==> src/rtl/exec_stage_if.sv <==
// Bundle of the execute-stage upstream/downstream handshake and result signals.
// Both sides use valid/ready: a beat transfers on a rising edge where valid && ready; valid must not wait on ready.
interface exec_stage_if;
    logic        in_valid;
    logic        in_ready;
    logic        RegWrite;
    logic [3:0]  ALUCntl;
    logic [31:0] rs_data;
    logic [31:0] rt_data;
    logic [4:0]  rd_addr;
    logic        out_valid;
    logic        out_ready;
    logic [31:0] out_result;
    logic [4:0]  out_rd;
    logic        out_regwrite;
    logic        out_ovf;
    logic        out_zero;
    logic [15:0] retired;

    modport master (
        output in_valid, RegWrite, ALUCntl, rs_data, rt_data, rd_addr, out_ready,
        input  in_ready, out_valid, out_result, out_rd, out_regwrite, out_ovf, out_zero, retired
    );

    modport slave (
        input  in_valid, RegWrite, ALUCntl, rs_data, rt_data, rd_addr, out_ready,
        output in_ready, out_valid, out_result, out_rd, out_regwrite, out_ovf, out_zero, retired
    );
endinterface

==> src/rtl/exec_stage.sv <==
// Two-stage ALU execute pipeline: S1 latches operands/control, S2 latches the result.
// Includes overflow and zero flags, write-enable qualification and a saturating retire counter.
module exec_stage (
    input  logic         clk,
    input  logic         rst_n,
    exec_stage_if.slave  bus
);
    logic        r_s1_valid;
    logic        r_s1_regwrite;
    logic [3:0]  r_s1_alucntl;
    logic [31:0] r_s1_rs;
    logic [31:0] r_s1_rt;
    logic [4:0]  r_s1_rd;

    logic        r_s2_valid;
    logic [31:0] r_out_result;
    logic [4:0]  r_out_rd;
    logic        r_out_regwrite;
    logic        r_out_ovf;
    logic        r_out_zero;
    logic [15:0] r_retired;

    logic        w_out_xfer;
    logic        w_s1_adv;
    logic        w_in_ready;
    logic        w_in_xfer;
    logic [31:0] w_sum;
    logic [31:0] w_diff;
    logic [31:0] w_alu_res;
    logic        w_ovf;
    logic        w_legal;
    logic        w_regwrite;

    assign w_out_xfer = r_s2_valid && bus.out_ready;
    assign w_s1_adv   = r_s1_valid && (!r_s2_valid || w_out_xfer);
    assign w_in_ready = !r_s1_valid || w_s1_adv;
    assign w_in_xfer  = bus.in_valid && w_in_ready;

    assign w_sum  = r_s1_rs + r_s1_rt;
    assign w_diff = r_s1_rs - r_s1_rt;

    always_comb begin
        w_alu_res = 32'd0;
        w_ovf     = 1'b0;
        w_legal   = 1'b1;
        case (r_s1_alucntl)
            4'b1010: begin
                w_alu_res = w_sum;
                // Signed overflow: like-signed operands giving an opposite-signed sum.
                w_ovf = (r_s1_rs[31] == r_s1_rt[31]) && (w_sum[31] != r_s1_rs[31]);
            end
            4'b0010: w_alu_res = w_sum;
            4'b1110: begin
                w_alu_res = w_diff;
                w_ovf = (r_s1_rs[31] != r_s1_rt[31]) && (w_diff[31] != r_s1_rs[31]);
            end
            4'b0110: w_alu_res = w_diff;
            4'b0000: w_alu_res = r_s1_rs & r_s1_rt;
            4'b0001: w_alu_res = r_s1_rs | r_s1_rt;
            4'b0011: w_alu_res = r_s1_rs ^ r_s1_rt;
            4'b1100: w_alu_res = ~(r_s1_rs | r_s1_rt);
            4'b0101: w_alu_res = {31'd0, $signed(r_s1_rs) < $signed(r_s1_rt)};
            4'b1111: w_alu_res = {31'd0, r_s1_rs < r_s1_rt};
            default: w_legal = 1'b0;
        endcase
    end

    assign w_regwrite = r_s1_regwrite && !w_ovf && (r_s1_rd != 5'd0) && w_legal;

    always_ff @(posedge clk) begin
        if (!rst_n) begin
            r_s1_valid     <= 1'b0;
            r_s1_regwrite  <= 1'b0;
            r_s1_alucntl   <= 4'd0;
            r_s1_rs        <= 32'd0;
            r_s1_rt        <= 32'd0;
            r_s1_rd        <= 5'd0;
            r_s2_valid     <= 1'b0;
            r_out_result   <= 32'd0;
            r_out_rd       <= 5'd0;
            r_out_regwrite <= 1'b0;
            r_out_ovf      <= 1'b0;
            r_out_zero     <= 1'b0;
            r_retired      <= 16'd0;
        end else begin
            // A new instruction may enter S1 in the same cycle its previous occupant moves on.
            if (w_in_xfer) begin
                r_s1_valid    <= 1'b1;
                r_s1_regwrite <= bus.RegWrite;
                r_s1_alucntl  <= bus.ALUCntl;
                r_s1_rs       <= bus.rs_data;
                r_s1_rt       <= bus.rt_data;
                r_s1_rd       <= bus.rd_addr;
            end else if (w_s1_adv) begin
                r_s1_valid <= 1'b0;
            end

            if (w_s1_adv) begin
                r_s2_valid     <= 1'b1;
                r_out_result   <= w_alu_res;
                r_out_rd       <= r_s1_rd;
                r_out_regwrite <= w_regwrite;
                r_out_ovf      <= w_ovf;
                r_out_zero     <= (w_alu_res == 32'd0);
            end else if (w_out_xfer) begin
                r_s2_valid <= 1'b0;
            end

            if (w_out_xfer && (r_retired != 16'hFFFF)) begin
                r_retired <= r_retired + 16'd1;
            end
        end
    end

    assign bus.in_ready     = w_in_ready;
    assign bus.out_valid    = r_s2_valid;
    assign bus.out_result   = r_out_result;
    assign bus.out_rd       = r_out_rd;
    assign bus.out_regwrite = r_out_regwrite;
    assign bus.out_ovf      = r_out_ovf;
    assign bus.out_zero     = r_out_zero;
    assign bus.retired      = r_retired;
endmodule

==> src/flat_wrapper.sv <==
// flat-port wrapper written by rule: the top's interface ports become plain ports
module exec_stage_flat 
  (clk, rst_n, bus_in_valid, bus_RegWrite, bus_ALUCntl, bus_rs_data, bus_rt_data, bus_rd_addr, bus_out_ready, bus_in_ready, bus_out_valid, bus_out_result, bus_out_rd, bus_out_regwrite, bus_out_ovf, bus_out_zero, bus_retired);
  exec_stage_if bus_i ();
  input  logic clk;
  input  logic rst_n;
  input wire logic [$bits(bus_i.in_valid)-1:0] bus_in_valid;
  input wire logic [$bits(bus_i.RegWrite)-1:0] bus_RegWrite;
  input wire logic [$bits(bus_i.ALUCntl)-1:0] bus_ALUCntl;
  input wire logic [$bits(bus_i.rs_data)-1:0] bus_rs_data;
  input wire logic [$bits(bus_i.rt_data)-1:0] bus_rt_data;
  input wire logic [$bits(bus_i.rd_addr)-1:0] bus_rd_addr;
  input wire logic [$bits(bus_i.out_ready)-1:0] bus_out_ready;
  output wire logic [$bits(bus_i.in_ready)-1:0] bus_in_ready;
  output wire logic [$bits(bus_i.out_valid)-1:0] bus_out_valid;
  output wire logic [$bits(bus_i.out_result)-1:0] bus_out_result;
  output wire logic [$bits(bus_i.out_rd)-1:0] bus_out_rd;
  output wire logic [$bits(bus_i.out_regwrite)-1:0] bus_out_regwrite;
  output wire logic [$bits(bus_i.out_ovf)-1:0] bus_out_ovf;
  output wire logic [$bits(bus_i.out_zero)-1:0] bus_out_zero;
  output wire logic [$bits(bus_i.retired)-1:0] bus_retired;
  assign bus_i.in_valid = bus_in_valid;
  assign bus_i.RegWrite = bus_RegWrite;
  assign bus_i.ALUCntl = bus_ALUCntl;
  assign bus_i.rs_data = bus_rs_data;
  assign bus_i.rt_data = bus_rt_data;
  assign bus_i.rd_addr = bus_rd_addr;
  assign bus_i.out_ready = bus_out_ready;
  assign bus_in_ready = bus_i.in_ready;
  assign bus_out_valid = bus_i.out_valid;
  assign bus_out_result = bus_i.out_result;
  assign bus_out_rd = bus_i.out_rd;
  assign bus_out_regwrite = bus_i.out_regwrite;
  assign bus_out_ovf = bus_i.out_ovf;
  assign bus_out_zero = bus_i.out_zero;
  assign bus_retired = bus_i.retired;
  exec_stage u_core (.clk(clk), .rst_n(rst_n), .bus(bus_i));
endmodule
==> config.mk <==
export PLATFORM = ihp-sg13g2
export DESIGN_NAME = exec_stage_flat
export DESIGN_NICKNAME = d
export VERILOG_FILES = /design/src/rtl/exec_stage_if.sv /design/src/rtl/exec_stage.sv /design/src/flat_wrapper.sv
export SDC_FILE = /design/constraint.sdc
export NUM_CORES = 1
export LEC_CHECK = 0
export ABC_AREA = 1
export BUFFER_PORTS_ARGS = -buffer_cell sg13g2_buf_2
export CAP_MARGIN = 0
export CORE_ASPECT_RATIO = 1.1
export CORE_MARGIN = 20
export CORE_UTILIZATION = 35
export CTS_CLUSTER_DIAMETER = 50
export DETAILED_ROUTE_END_ITERATION = 6
export GPL_TIMING_DRIVEN = 0
export REMOVE_ABC_BUFFERS = 1
export SYNTH_ARGS = -nofsm -noshare
export SYNTH_HDL_FRONTEND = slang
export SYNTH_SLANG_ARGS = --single-unit
==> constraint.sdc <==
create_clock -name clk -period 2.3 [get_ports clk]
set_input_delay 0.23 -clock clk [delete_from_list [all_inputs] [get_ports clk]]
set_output_delay 0.23 -clock clk [all_outputs]
set_load 0.05 [all_outputs]
==> metrics.csv, run 1 <==
stage,metric,value,unit
status,outcome,"finished, violations left",
status,violated checks,"max-fanout violations, negative setup slack",
sta,transition time of the tightest slew-check pin,327,ps
sta,final-report hold violation count,0,
global_routing,number of global-route vias before repair,10567,
sta,worst hold slack,55.5,ps
worst_setup_path,internal reg-to-reg setup slack,-630,ps
worst_setup_path,Worst Path Arrival,3190,ps
power_and_ir_drop,worst ir drop on vdd,12.7,mV
drt,wire length on Metal4,2.60,mm
finish,number of cells in the finished layout apart from fillers,1947,
floorplan,cell row count,61,
clock_tree,clock-pin transition on the worst setup and hold timing paths,30,ps
synthesis,Synth cell types,31,
global_routing,first-pass GRT wire length,69.3,mm
finish,Layout Cell Area excl Fill,22900,um2
sta,number of max-fanout violations in the final report,1,
sta,Final min period,2930,ps
finish,number of inserted diodes,0,
finish,final-stage net count,2023,
power_and_ir_drop,static power due to leakage,1740,nW
synthesis,average cell area after synthesis,11.9,um2
worst_setup_path,"Req. time, crit path",2560,ps
placed_design,post-detailed-placement half-perimeter wirelength,34.9,mm
finish,Layout Utilization,0.467,
global_routing,overall global routing resource usage,0.0855,
clock_tree,CTS tree,built,
clock_tree,maximum buffer depth of the clock tree,3,
synthesis,Simple-Gate Fraction of Synth Area,0.296,
finish,area growth from synthesis to final layout,31.0,%
worst_setup_path,Crit Path Max Fanout,6,
finish,"commonest non-fill, non-tap cell in the layout",a21oi_1,
drt,DRC violation count after routing,0,
sta,maximum clock rate,341,MHz
worst_setup_path,critical path startpoint,u_core.r_s1_rt[1],
drt,drt via density,5.59,
floorplan,number of tap cells added at floorplan,0,
sta,Max-Slew Margin vs Limit,0.870,
finish,count of fill cells added during filler insertion,3116,
floorplan,width of the chip,253,um
drt,number of DRC violations after detailed-routing iteration 0,563,
placed_design,port buffer count,135,
drt,average wire per standard cell,23.8,um
worst_setup_path,cell depth of the worst flop-to-flop path,32,
worst_setup_path,worst flop-to-flop path endpoint,u_core.bus.out_zero,
drt,total iterations of the first detailed-routing run,4,
worst_setup_path,Worst R2R Start,u_core.r_s1_rt[1],
synthesis,Compound-Gate Fraction of Synth Area,0.220,
drt,Antenna Nets Post-Route,0,
placed_design,Placement Cell Area,19700,um2
clock_tree,total clock buffers created by CTS,49,
drt,WL Metal2,23.8,mm
placed_design,final RePlAce weighted congestion,0.553,
floorplan,IO Pins,136,
sta,post-route clock period utilization,1.28,
clock_tree,level count of the clock H-tree,5,
clock_tree,clock root buffer,buf_8,
worst_setup_path,kind of capture point of the worst setup path,register,
worst_setup_path,end of the critical path,u_core.bus.out_zero,
synthesis,post-synthesis sequential element count,132,
finish,most frequent cells in the layout,"a21oi_1 (194), buf_1 (193), inv_1 (184), nor2_1 (182), o21ai_1 (159)",
synthesis,Synth Warn #,1,
sta,RSZ-0062 raised after global routing,true,
power_and_ir_drop,ratio of total power to cell area,332,nW/um2
floorplan,Die ar.,69400,um2
clock_tree,post-cts hold buffer count,0,
drt,vias after detailed routing,10889,
worst_setup_path,CP max-delay cell,dfrbpq_2,
global_routing,initial antenna violation count,0,
sta,Max Slew Vio Count,0,
hold_path,Tightest Hold Check Type,input port to register,
sta,final worst clock skew,11.6,ps
floorplan,core area,49000,um2
synthesis,post-synthesis sequential area ratio,0.370,
clock_tree,sinks on the clock net,132,
drt,total wire length after detailed routing,46.4,mm
placed_design,pre-CTS setup slack,-1500,ps
job,maximum capacitance violations,0,
synthesis,share of cell area taken by muxes after synthesis,0,
synthesis,cells after synthesis,1468,
worst_setup_path,max incr delay on CP,220,ps
drt,Metal3 wirelength from detailed routing,20.0,mm
worst_setup_path,class of the most critical setup path,register to register,
placed_design,Cell Count Post-Placement,1764,
floorplan,starting utilization of the core area,0.356,
synthesis,synthesized-area fraction occupied by xor and xnor cells,0.0108,
synthesis,netlist area before placement,17500,um2
synthesis,largest family of logic cells by synthesized area,simple AND/OR/NAND/NOR gates,
sta,worst setup slack after layout,-634,ps
sta,Setup Viol. Count Final,15,
clock_tree,insertion delay to the later sink of the worst-skew pair,380,ps
floorplan,Die Height,274,um
global_routing,total global routing overflow,0,
finish,share of final-layout standard cells stronger than drive strength 1,0.220,
worst_setup_path,startpoint type of the worst setup path,register,
worst_setup_path,cell with the most instances on the worst path,nand2_2,
global_routing,largest net degree at the start of global routing,17,
==> what timing repair did <==
action	in CTS	in global routing
gates resized for setup	106	80
setup buffers	90	62
pin swaps	30	42
endpoints found under the setup margin	15	33
gates cloned	0	0
==> critical path, delay by kind of cell, from the launching register on <==
kind | cells | cell delay, ps
AOI/OAI and AO/OA | 1 | 60
xor gates and xnor gates | 1 | 160
buffers and inverters | 1 | 80
DFF | 1 | 220
and+or+nand+nor | 29 | 2320
==> final cells by class <==
type | count | area [um2] | area share
Clock buffer | 49 | 1500 | 0.0657
Clock inverter | 4 | 21.8 | 0.000951
Inverter | 217 | 1280 | 0.0558
Multi-Input combinational cell | 1058 | 9610 | 0.420
Sequential cell | 132 | 6490 | 0.283
Tie cell | 132 | 958 | 0.0419
Timing Repair Buffer | 355 | 3030 | 0.132
==> registers in the layout (all words and copies together), names as in the netlist, 4 cells and up <==
name / flops
u_core.r_s1_rt: 32
u_core.bus.out_rd: 5
u_core.bus.out_result: 32
u_core.r_s1_rs: 32
u_core.bus.retired: 16
u_core.r_s1_alucntl: 4
u_core.r_s1_rd: 5
==> per-stage QoR <==
stage	setup TNS (ps)	total power (W)
final	-4670	0.00759
after global routing	-8390	0.00791
after CTS	-3440	0.00753
after detailed placement	-5650	0.00444
after global placement	-157660	0.00440
after floorplan	-70020	0.00409
==> how the worst min path moves through the flow <==
stage                                     from                    to  slack [ps]  cells after the start
after floorplan           u_core.r_s1_regwrite  u_core.r_s1_regwrite         260                      2
after global placement    u_core.r_s1_regwrite  u_core.r_s1_regwrite         290                      2
after detailed placement     u_core.r_s1_rd[1]  u_core.bus.out_rd[1]         300                      2
after CTS                      bus_rt_data[31]    u_core.r_s1_rt[31]           2                      3
after global routing           bus_rt_data[31]    u_core.r_s1_rt[31]          10                      3
final                          bus_rs_data[24]    u_core.r_s1_rs[24]          60                      3
==> power by group <==
| group | internal [W] | switching, W |
|---|---|---|
| logic | 0.000441 | 0.000843 |
| clock network | 0.00207 | 0.000904 |
| registers | 0.00327 | 0.0000643 |
==> logic make-up (layout without fill, tap and decap cells) <==
kind of cell    Yosys count  in the layout
xor+xnor                 13             13
compound gates          408            408
simple gates            637            637
other cells               1            132
flops                   132            132
buf+inv                 277            625
==> routing by layer <==
metal / global-route usage / share of wire / up-vias
Metal2: 0.209 / 0.51 / 4797
Metal5: 0 / 0.00019 / -
Metal3: 0.136 / 0.43 / 359
Metal4: 0.00479 / 0.056 / 2
Metal1: - / - / 5731
==> synth_stat cells, drive strengths merged <==
cell      n  area share
nand2   254        0.12
o21ai   159       0.083
buf      60       0.033
a221oi   15       0.012
xnor2    12       0.010
dfrbpq  132        0.37
a22oi    20       0.012
xor2      1     0.00083
nor2    222       0.094
nor2b    22       0.012
inv     217       0.070
and2      5      0.0026
a21o      2      0.0015
nand4     1     0.00062
nor3     23       0.012
nand3b    2      0.0015
nor4      2      0.0012
tiehi     1     0.00042
and3      1     0.00073
nand3   102       0.053
nand2b    3      0.0016
a21oi   212        0.11
Note: power is estimated with default switching activity, not from simulation.
==> run 2, diff against run 1 <==
--- a/config.mk
+++ b/config.mk
@@ -8,7 +8,7 @@
 export ABC_AREA = 1
 export BUFFER_PORTS_ARGS = -buffer_cell sg13g2_buf_2
 export CAP_MARGIN = 0
-export CORE_ASPECT_RATIO = 1.1
+export CORE_ASPECT_RATIO = 0.75
 export CORE_MARGIN = 20
 export CORE_UTILIZATION = 35
 export CTS_CLUSTER_DIAMETER = 50
==> run 2 against run 1 <==
Compared with the run above: the run still ends with max-fanout violations, negative setup slack unresolved; clock skew shrank 2.5 ps; sequential share of layout area is 0.24 points higher; sequential power barely moved; critical endpoint unchanged; global-route usage increased by 0.076 points; maximum frequency is 1.1% higher; cell count shrank 1.2%; largest power group unchanged; first-iteration DRC count is 13% higher.
==> metrics.csv, run 2 (synthesized netlist as in run 1, its figures left out) <==
stage,metric,value,unit,change
drt,DRC violation count after routing,0,,unchanged
worst_setup_path,"Req. time, crit path",2550,ps,about the same
floorplan,Die Height,233,um,-15%
global_routing,grt Metal4 use,0.00409,,-0.000710
sta,post-route clock period utilization,1.26,,-0.0145
power_and_ir_drop,worst ir drop on vdd,8.41,mV,-34%
drt,average wire per standard cell,24.0,um,+0.53%
finish,most frequent cells in the layout,"a21oi_1 (195), inv_1 (191), nor2_1 (179), buf_1 (166), o21ai_1 (159)",,
floorplan,Die ar.,69600,um2,+0.24%
sta,Final min period,2900,ps,-33.3 ps
power_and_ir_drop,register share of total power,0.441,,about the same
power_and_ir_drop,portion of total power attributed to the clock network,0.393,,+0.002
drt,drt via density,5.59,,about the same
status,violated checks,"max-fanout violations, negative setup slack",,
sta,final-report hold violation count,0,,unchanged
power_and_ir_drop,share of power burned in combinational logic,0.166,,-0.003
finish,area growth from synthesis to final layout,29.9,%,
sta,maximum clock rate,345,MHz,+1.1%
drt,total wire length after detailed routing,46.1,mm,-0.66%
clock_tree,sinks on the clock net,132,,unchanged
clock_tree,level count of the clock H-tree,5,,unchanged
drt,wire length on Metal4,1.85,mm,-29%
floorplan,core area,48700,um2,-0.64%
global_routing,initial antenna violation count,0,,unchanged
worst_setup_path,Crit Path Max Fanout,4,,-2
worst_setup_path,CP max-delay cell,dfrbpq_2,,
finish,number of cells in the finished layout apart from fillers,1924,,-1.2%
global_routing,GRT busiest layer,Metal2,,
sta,number of max-fanout violations in the final report,1,,unchanged
worst_setup_path,startpoint type of the worst setup path,register,,
drt,total iterations of the first detailed-routing run,4,,unchanged
sta,worst setup slack after layout,-601,ps,+33.3 ps
worst_setup_path,cell with the most instances on the worst path,nand2_2,,
floorplan,number of tap cells added at floorplan,0,,unchanged
power_and_ir_drop,static power due to leakage,1730,nW,-0.15%
worst_setup_path,Worst R2R Start,u_core.r_s1_rs[1],,
finish,Layout Utilization,0.466,,-0.00105
sta,Total Negative Setup Slacks,-4510,ps,+157 ps
placed_design,port buffer count,135,,unchanged
sta,transition time of the tightest slew-check pin,304,ps,-22.3 ps
global_routing,largest net degree at the start of global routing,17,,unchanged
drt,vias after detailed routing,10763,,-1.2%
drt,Metal3 wirelength from detailed routing,21.0,mm,+4.6%
sta,Setup Viol. Count Final,16,,+1
status,outcome,"finished, violations left",,
drt,number of DRC violations after detailed-routing iteration 0,637,,+13%
worst_setup_path,critical path startpoint,u_core.r_s1_rs[1],,
hold_path,Tightest Hold Check Type,input port to register,,
worst_setup_path,class of the most critical setup path,register to register,,
clock_tree,maximum buffer depth of the clock tree,3,,unchanged
floorplan,starting utilization of the core area,0.359,,+0.00230
global_routing,Metal2 capacity usage during global routing,0.202,,-0.00726
sta,final worst clock skew,9.14,ps,-2.46 ps
finish,number of inserted diodes,0,,unchanged
drt,Antenna Nets Post-Route,0,,unchanged
finish,count of fill cells added during filler insertion,3062,,-1.7%
sta,RSZ-0062 raised after global routing,true,,
global_routing,overall global routing resource usage,0.0863,,+0.000758
worst_setup_path,kind of capture point of the worst setup path,register,,
worst_setup_path,Worst Path Arrival,3150,ps,-40 ps
finish,"commonest non-fill, non-tap cell in the layout",a21oi_1,,
global_routing,first-pass GRT wire length,70.4,mm,+1.6%
placed_design,post-detailed-placement half-perimeter wirelength,35.5,mm,+1.9%
clock_tree,clock root buffer,buf_8,,
clock_tree,CTS tree,built,,
clock_tree,insertion delay to the later sink of the worst-skew pair,380,ps,about the same
sta,Max-Slew Margin vs Limit,0.879,,+0.00888
floorplan,IO Pins,136,,unchanged
clock_tree,post-cts hold buffer count,0,,unchanged
power_and_ir_drop,Internal,0.00575,W,-0.47%
worst_setup_path,worst path buffer plus inverter count,0,,-1
sta,Max Slew Vio Count,0,,unchanged
global_routing,total global routing overflow,0,,unchanged
worst_setup_path,critical path's top delay family,simple AND/OR/NAND/NOR gates,,
global_routing,number of global-route vias before repair,10753,,+1.8%
clock_tree,total clock buffers created by CTS,49,,unchanged
job,maximum capacitance violations,0,,unchanged
power_and_ir_drop,ratio of total power to cell area,334,nW/um2,+0.56%
placed_design,Cell Count Post-Placement,1768,,+0.23%
worst_setup_path,max incr delay on CP,200,ps,-20 ps
clock_tree,clock-pin transition on the worst setup and hold timing paths,30,ps,about the same
floorplan,cell row count,50,,-18%
power_and_ir_drop,fraction of power spent switching nets,0.240,,+0.00127
power_and_ir_drop,switching power summed over all nets,0.00182,W,+0.22%
drt,WL Metal2,23.3,mm,-2.1%
placed_design,final RePlAce weighted congestion,0.514,,-7.0%
hold_path,Hold Startpoint,bus_rt_data[15],,
floorplan,width of the chip,298,um,+18%
global_routing,Metal3 routing resource usage after global routing,0.145,,+0.00923
finish,share of final-layout standard cells stronger than drive strength 1,0.223,,+0.00263
finish,final-stage net count,2000,,-1.1%
## run 2: changes by cell type in the layout (fill, tap and decap cells not counted), sizes merged
cell | previous run | this run
buf | 404 | 381
## run 2: per-layer routing
metal / vias up / part of all wire
Metal4: 4 / 0.040
Metal1: 5683 / -
Metal5: - / 0.00063
Metal2: 4798 / 0.50
Metal3: 278 / 0.45
## run 2: stage by stage
step                worst slack [ps]  area, um2  hold WS [ps]  total power, W
floorplan                       -922      17800           265         0.00409
global placement               -2300      19100           282         0.00440
detailed placement             -1830      19700           285         0.00445
CTS                             -690      22300          27.9         0.00753
global route                    -814      22700          29.3         0.00788
finish                          -601      22700          65.7         0.00757
## run 2: what timing repair did
action,CTS,global route
pin swaps,33,45
setup buffers,87,43
setup endpoints to repair,16,33
resized for setup,111,74
## run 2: worst paths after layout
path         cells after the start  slack (ps)                   end
max                             31        -600   u_core.bus.out_zero
min                              3          70    u_core.r_s1_rt[15]
max reg2reg                     31        -600   u_core.bus.out_zero
min reg2reg                      2         290  u_core.r_s1_regwrite
## run 2: layout make-up
class	instances	area (um2)	area share
Clock buffer	49	1500	0.0663
Clock inverter	4	21.8	0.000960
Inverter	217	1260	0.0556
Multi-Input combinational cell	1058	9620	0.424
Sequential cell	132	6480	0.286
Tie cell	132	958	0.0422
Timing Repair Buffer	332	2840	0.125
## run 2: worst min-delay path, delay by kind of cell
kind                   cells  cell delay, ps
buffers and inverters      1              60
AO/OA/AOI/OAI              2             110
## run 2: power by group through the flow
stage	logic [W]	clock network (W)	registers, W
floorplan	0.000664	0	0.00342
global placement	0.00105	0	0.00335
detailed placement	0.00109	0	0.00336
CTS	0.00118	0.00302	0.00334
global route	0.00139	0.00314	0.00335
finish	0.00125	0.00298	0.00334
==> run 3, diff against run 2 <==
--- a/config.mk
+++ b/config.mk
@@ -7,14 +7,13 @@
 export LEC_CHECK = 0
 export ABC_AREA = 1
 export BUFFER_PORTS_ARGS = -buffer_cell sg13g2_buf_2
-export CAP_MARGIN = 0
+export CAP_MARGIN = 10
 export CORE_ASPECT_RATIO = 0.75
-export CORE_MARGIN = 20
+export CORE_MARGIN = 35
 export CORE_UTILIZATION = 35
 export CTS_CLUSTER_DIAMETER = 50
 export DETAILED_ROUTE_END_ITERATION = 6
 export GPL_TIMING_DRIVEN = 0
-export REMOVE_ABC_BUFFERS = 1
 export SYNTH_ARGS = -nofsm -noshare
 export SYNTH_HDL_FRONTEND = slang
 export SYNTH_SLANG_ARGS = --single-unit
==> run 3 against run 2 <==
Compared with the run above: the run still ends with max-fanout violations, negative setup slack unresolved; non-clock buffer count fell by 6; via count grew 2.6%; critical path depth up 2; utilization fell by 0.27 points; critical endpoint unchanged; largest cell class unchanged.
==> metrics.csv, run 3 (synthesized netlist as in run 1, its figures left out) <==
stage,metric,value,unit,change
placed_design,final RePlAce weighted congestion,0.521,,+1.3%
power_and_ir_drop,static power due to leakage,1740,nW,+0.46%
floorplan,starting utilization of the core area,0.359,,unchanged
floorplan,core area,48700,um2,unchanged
status,violated checks,"max-fanout violations, negative setup slack",,
drt,total wire length after detailed routing,53.0,mm,+15%
sta,Total Negative Setup Slacks,-5310,ps,-792 ps
placed_design,port buffer count,134,,-0.74%
worst_setup_path,max incr delay on CP,250,ps,+50 ps
placed_design,Placement Cell Area,20000,um2,+1.5%
drt,DRC violation count after routing,0,,unchanged
global_routing,first-pass GRT wire length,76.6,mm,+8.9%
hold_path,Min-Delay Endpoint,u_core.r_s1_rt[11],,
floorplan,cell row count,50,,unchanged
clock_tree,sinks on the clock net,132,,unchanged
clock_tree,CTS tree,built,,
sta,RSZ-0062 raised after global routing,true,,
hold_path,Tightest Hold Check Type,input port to register,,
drt,total iterations of the first detailed-routing run,5,,+1
hold_path,WHS Path Cells,3,,unchanged
clock_tree,post-cts hold buffer count,0,,unchanged
global_routing,number of global-route vias before repair,10959,,+1.9%
finish,area growth from synthesis to final layout,29.2,%,
sta,final worst clock skew,13.3,ps,+4.19 ps
sta,transition time of the tightest slew-check pin,313,ps,+8.39 ps
sta,Final min period,3090,ps,+190 ps
job,maximum capacitance violations,0,,unchanged
power_and_ir_drop,ratio of total power to cell area,337,nW/um2,+0.91%
clock_tree,maximum buffer depth of the clock tree,3,,unchanged
finish,"commonest non-fill, non-tap cell in the layout",a21oi_1,,
clock_tree,clock-pin transition on the worst setup and hold timing paths,30,ps,about the same
worst_setup_path,Crit Path Max Fanout,4,,unchanged
worst_setup_path,startpoint type of the worst setup path,register,,
clock_tree,level count of the clock H-tree,5,,unchanged
drt,number of DRC violations after detailed-routing iteration 0,627,,-1.6%
sta,maximum clock rate,323,MHz,-6.2%
global_routing,overall global routing resource usage,0.0775,,-0.00877
sta,Max Slew Vio Count,0,,unchanged
floorplan,Die ar.,86400,um2,+24%
finish,most frequent cells in the layout,"a21oi_1 (197), nor2_1 (192), inv_1 (191), buf_1 (169), o21ai_1 (159)",,
drt,wire length on Metal4,2.11,mm,+14%
clock_tree,insertion delay to the later sink of the worst-skew pair,380,ps,about the same
global_routing,largest net degree at the start of global routing,17,,unchanged
finish,share of final-layout standard cells stronger than drive strength 1,0.205,,-0.0176
drt,Metal3 wirelength from detailed routing,26.4,mm,+26%
clock_tree,total clock buffers created by CTS,49,,unchanged
finish,Layout Cell Area excl Fill,22600,um2,-0.58%
sta,worst setup slack after layout,-792,ps,-190 ps
global_routing,total global routing overflow,0,,unchanged
global_routing,initial antenna violation count,0,,unchanged
sta,post-route clock period utilization,1.34,,+0.0828
power_and_ir_drop,power after layout,0.00760,W,+0.32%
worst_setup_path,CP max-delay cell,nand3_1,,
worst_setup_path,"Req. time, crit path",2550,ps,about the same
floorplan,number of tap cells added at floorplan,0,,unchanged
worst_setup_path,class of the most critical setup path,register to register,,
floorplan,width of the chip,328,um,+10%
worst_setup_path,Worst Path Arrival,3340,ps,+190 ps
worst_setup_path,cell depth of the worst flop-to-flop path,33,,+6.5%
clock_tree,clock root buffer,buf_8,,
floorplan,IO Pins,136,,unchanged
drt,vias after detailed routing,11047,,+2.6%
worst_setup_path,internal reg-to-reg setup slack,-790,ps,-190 ps
worst_setup_path,Worst R2R Start,u_core.r_s1_rs[1],,
finish,number of inserted diodes,0,,unchanged
hold_path,Hold Startpoint,bus_rt_data[11],,
worst_setup_path,worst flop-to-flop path endpoint,u_core.bus.out_zero,,
drt,drt via density,5.76,,+3.0%
worst_setup_path,cell with the most instances on the worst path,nand2_2,,
finish,Layout Utilization,0.463,,-0.00268
finish,final-stage net count,1994,,-0.30%
placed_design,post-detailed-placement half-perimeter wirelength,43.0,mm,+21%
drt,average wire per standard cell,27.6,um,+15%
floorplan,Die Height,263,um,+13%
sta,number of max-fanout violations in the final report,1,,unchanged
drt,Top Layer Used,Metal5,,
worst_setup_path,kind of capture point of the worst setup path,register,,
status,outcome,"finished, violations left",,
sta,Max-Slew Margin vs Limit,0.875,,-0.00335
sta,final-report hold violation count,0,,unchanged
drt,WL Metal2,24.2,mm,+3.9%
drt,Antenna Nets Post-Route,0,,unchanged
sta,Setup Viol. Count Final,14,,-2
power_and_ir_drop,worst ir drop on vdd,6.96,mV,-17%
placed_design,pre-CTS setup slack,-1340,ps,+490 ps
worst_setup_path,critical path startpoint,u_core.r_s1_rs[1],,
-- run 3: cell types whose count changed in the layout (fill, tap and decap cells not counted), sizes merged --
cell / delta
buf: -6
-- run 3: power by group --
group | internal, W | switching (W)
registers | 0.00327 | 0.0000694
clock network | 0.00207 | 0.000901
logic | 0.000416 | 0.000868
-- run 3: layer usage --
| layer | track usage | vias to the layer above |
|---|---|---|
| Metal1 | - | 5667 |
| Metal2 | 0.163 | 4974 |
| Metal3 | 0.146 | 384 |
| Metal4 | 0.00161 | 22 |
| Metal5 | 0.000827 | - |
-- run 3: area by class of cell --
class                   count  area [um2]
repair buffers            269        2280
tie cells                 132         958
clock inverters             4        21.8
multi-input cells        1058        9530
plain buffers              57         533
inverters                 217        1250
fillers                  3083       26200
clock buffers              49        1500
flip-flops and latches    132        6480
-- run 3: worst max-delay path by stage --
stage	endpoint	slack, ps
3_3_place_gp	u_core.bus.out_zero	-990
3_5_place_dp	u_core.bus.out_zero	-1340
5_1_grt	u_core.bus.out_zero	-1060
6_report	u_core.bus.out_zero	-790
4_1_cts	u_core.bus.out_zero	-760
2_1_floorplan	u_core.bus.out_zero	-140
-- run 3: critical path: cells and delay by family (launching register included) --
| family | cells | cell delay (ps) |
|---|---|---|
| xor gates and xnor gates | 1 | 170 |
| and+or+nand+nor | 31 | 2480 |
| AOI/OAI and AO/OA | 1 | 90 |
| DFF | 1 | 200 |
-- run 3: timing repair --
| item | 4_1_cts | 5_1_grt |
|---|---|---|
| setup buffers | 28 | 58 |
| pin swaps | 17 | 39 |
| gates resized for setup | 82 | 40 |
| setup endpoints to repair | 17 | 31 |
-- run 3: metrics by stage --
step | instances | hold WS [ps]
2_1_floorplan | 1599 | 265
3_3_place_gp | 1733 | 276
3_5_place_dp | 1790 | 281
4_1_cts | 1869 | 31.9
5_1_grt | 1918 | 23.0
6_report | 1918 | 55.1
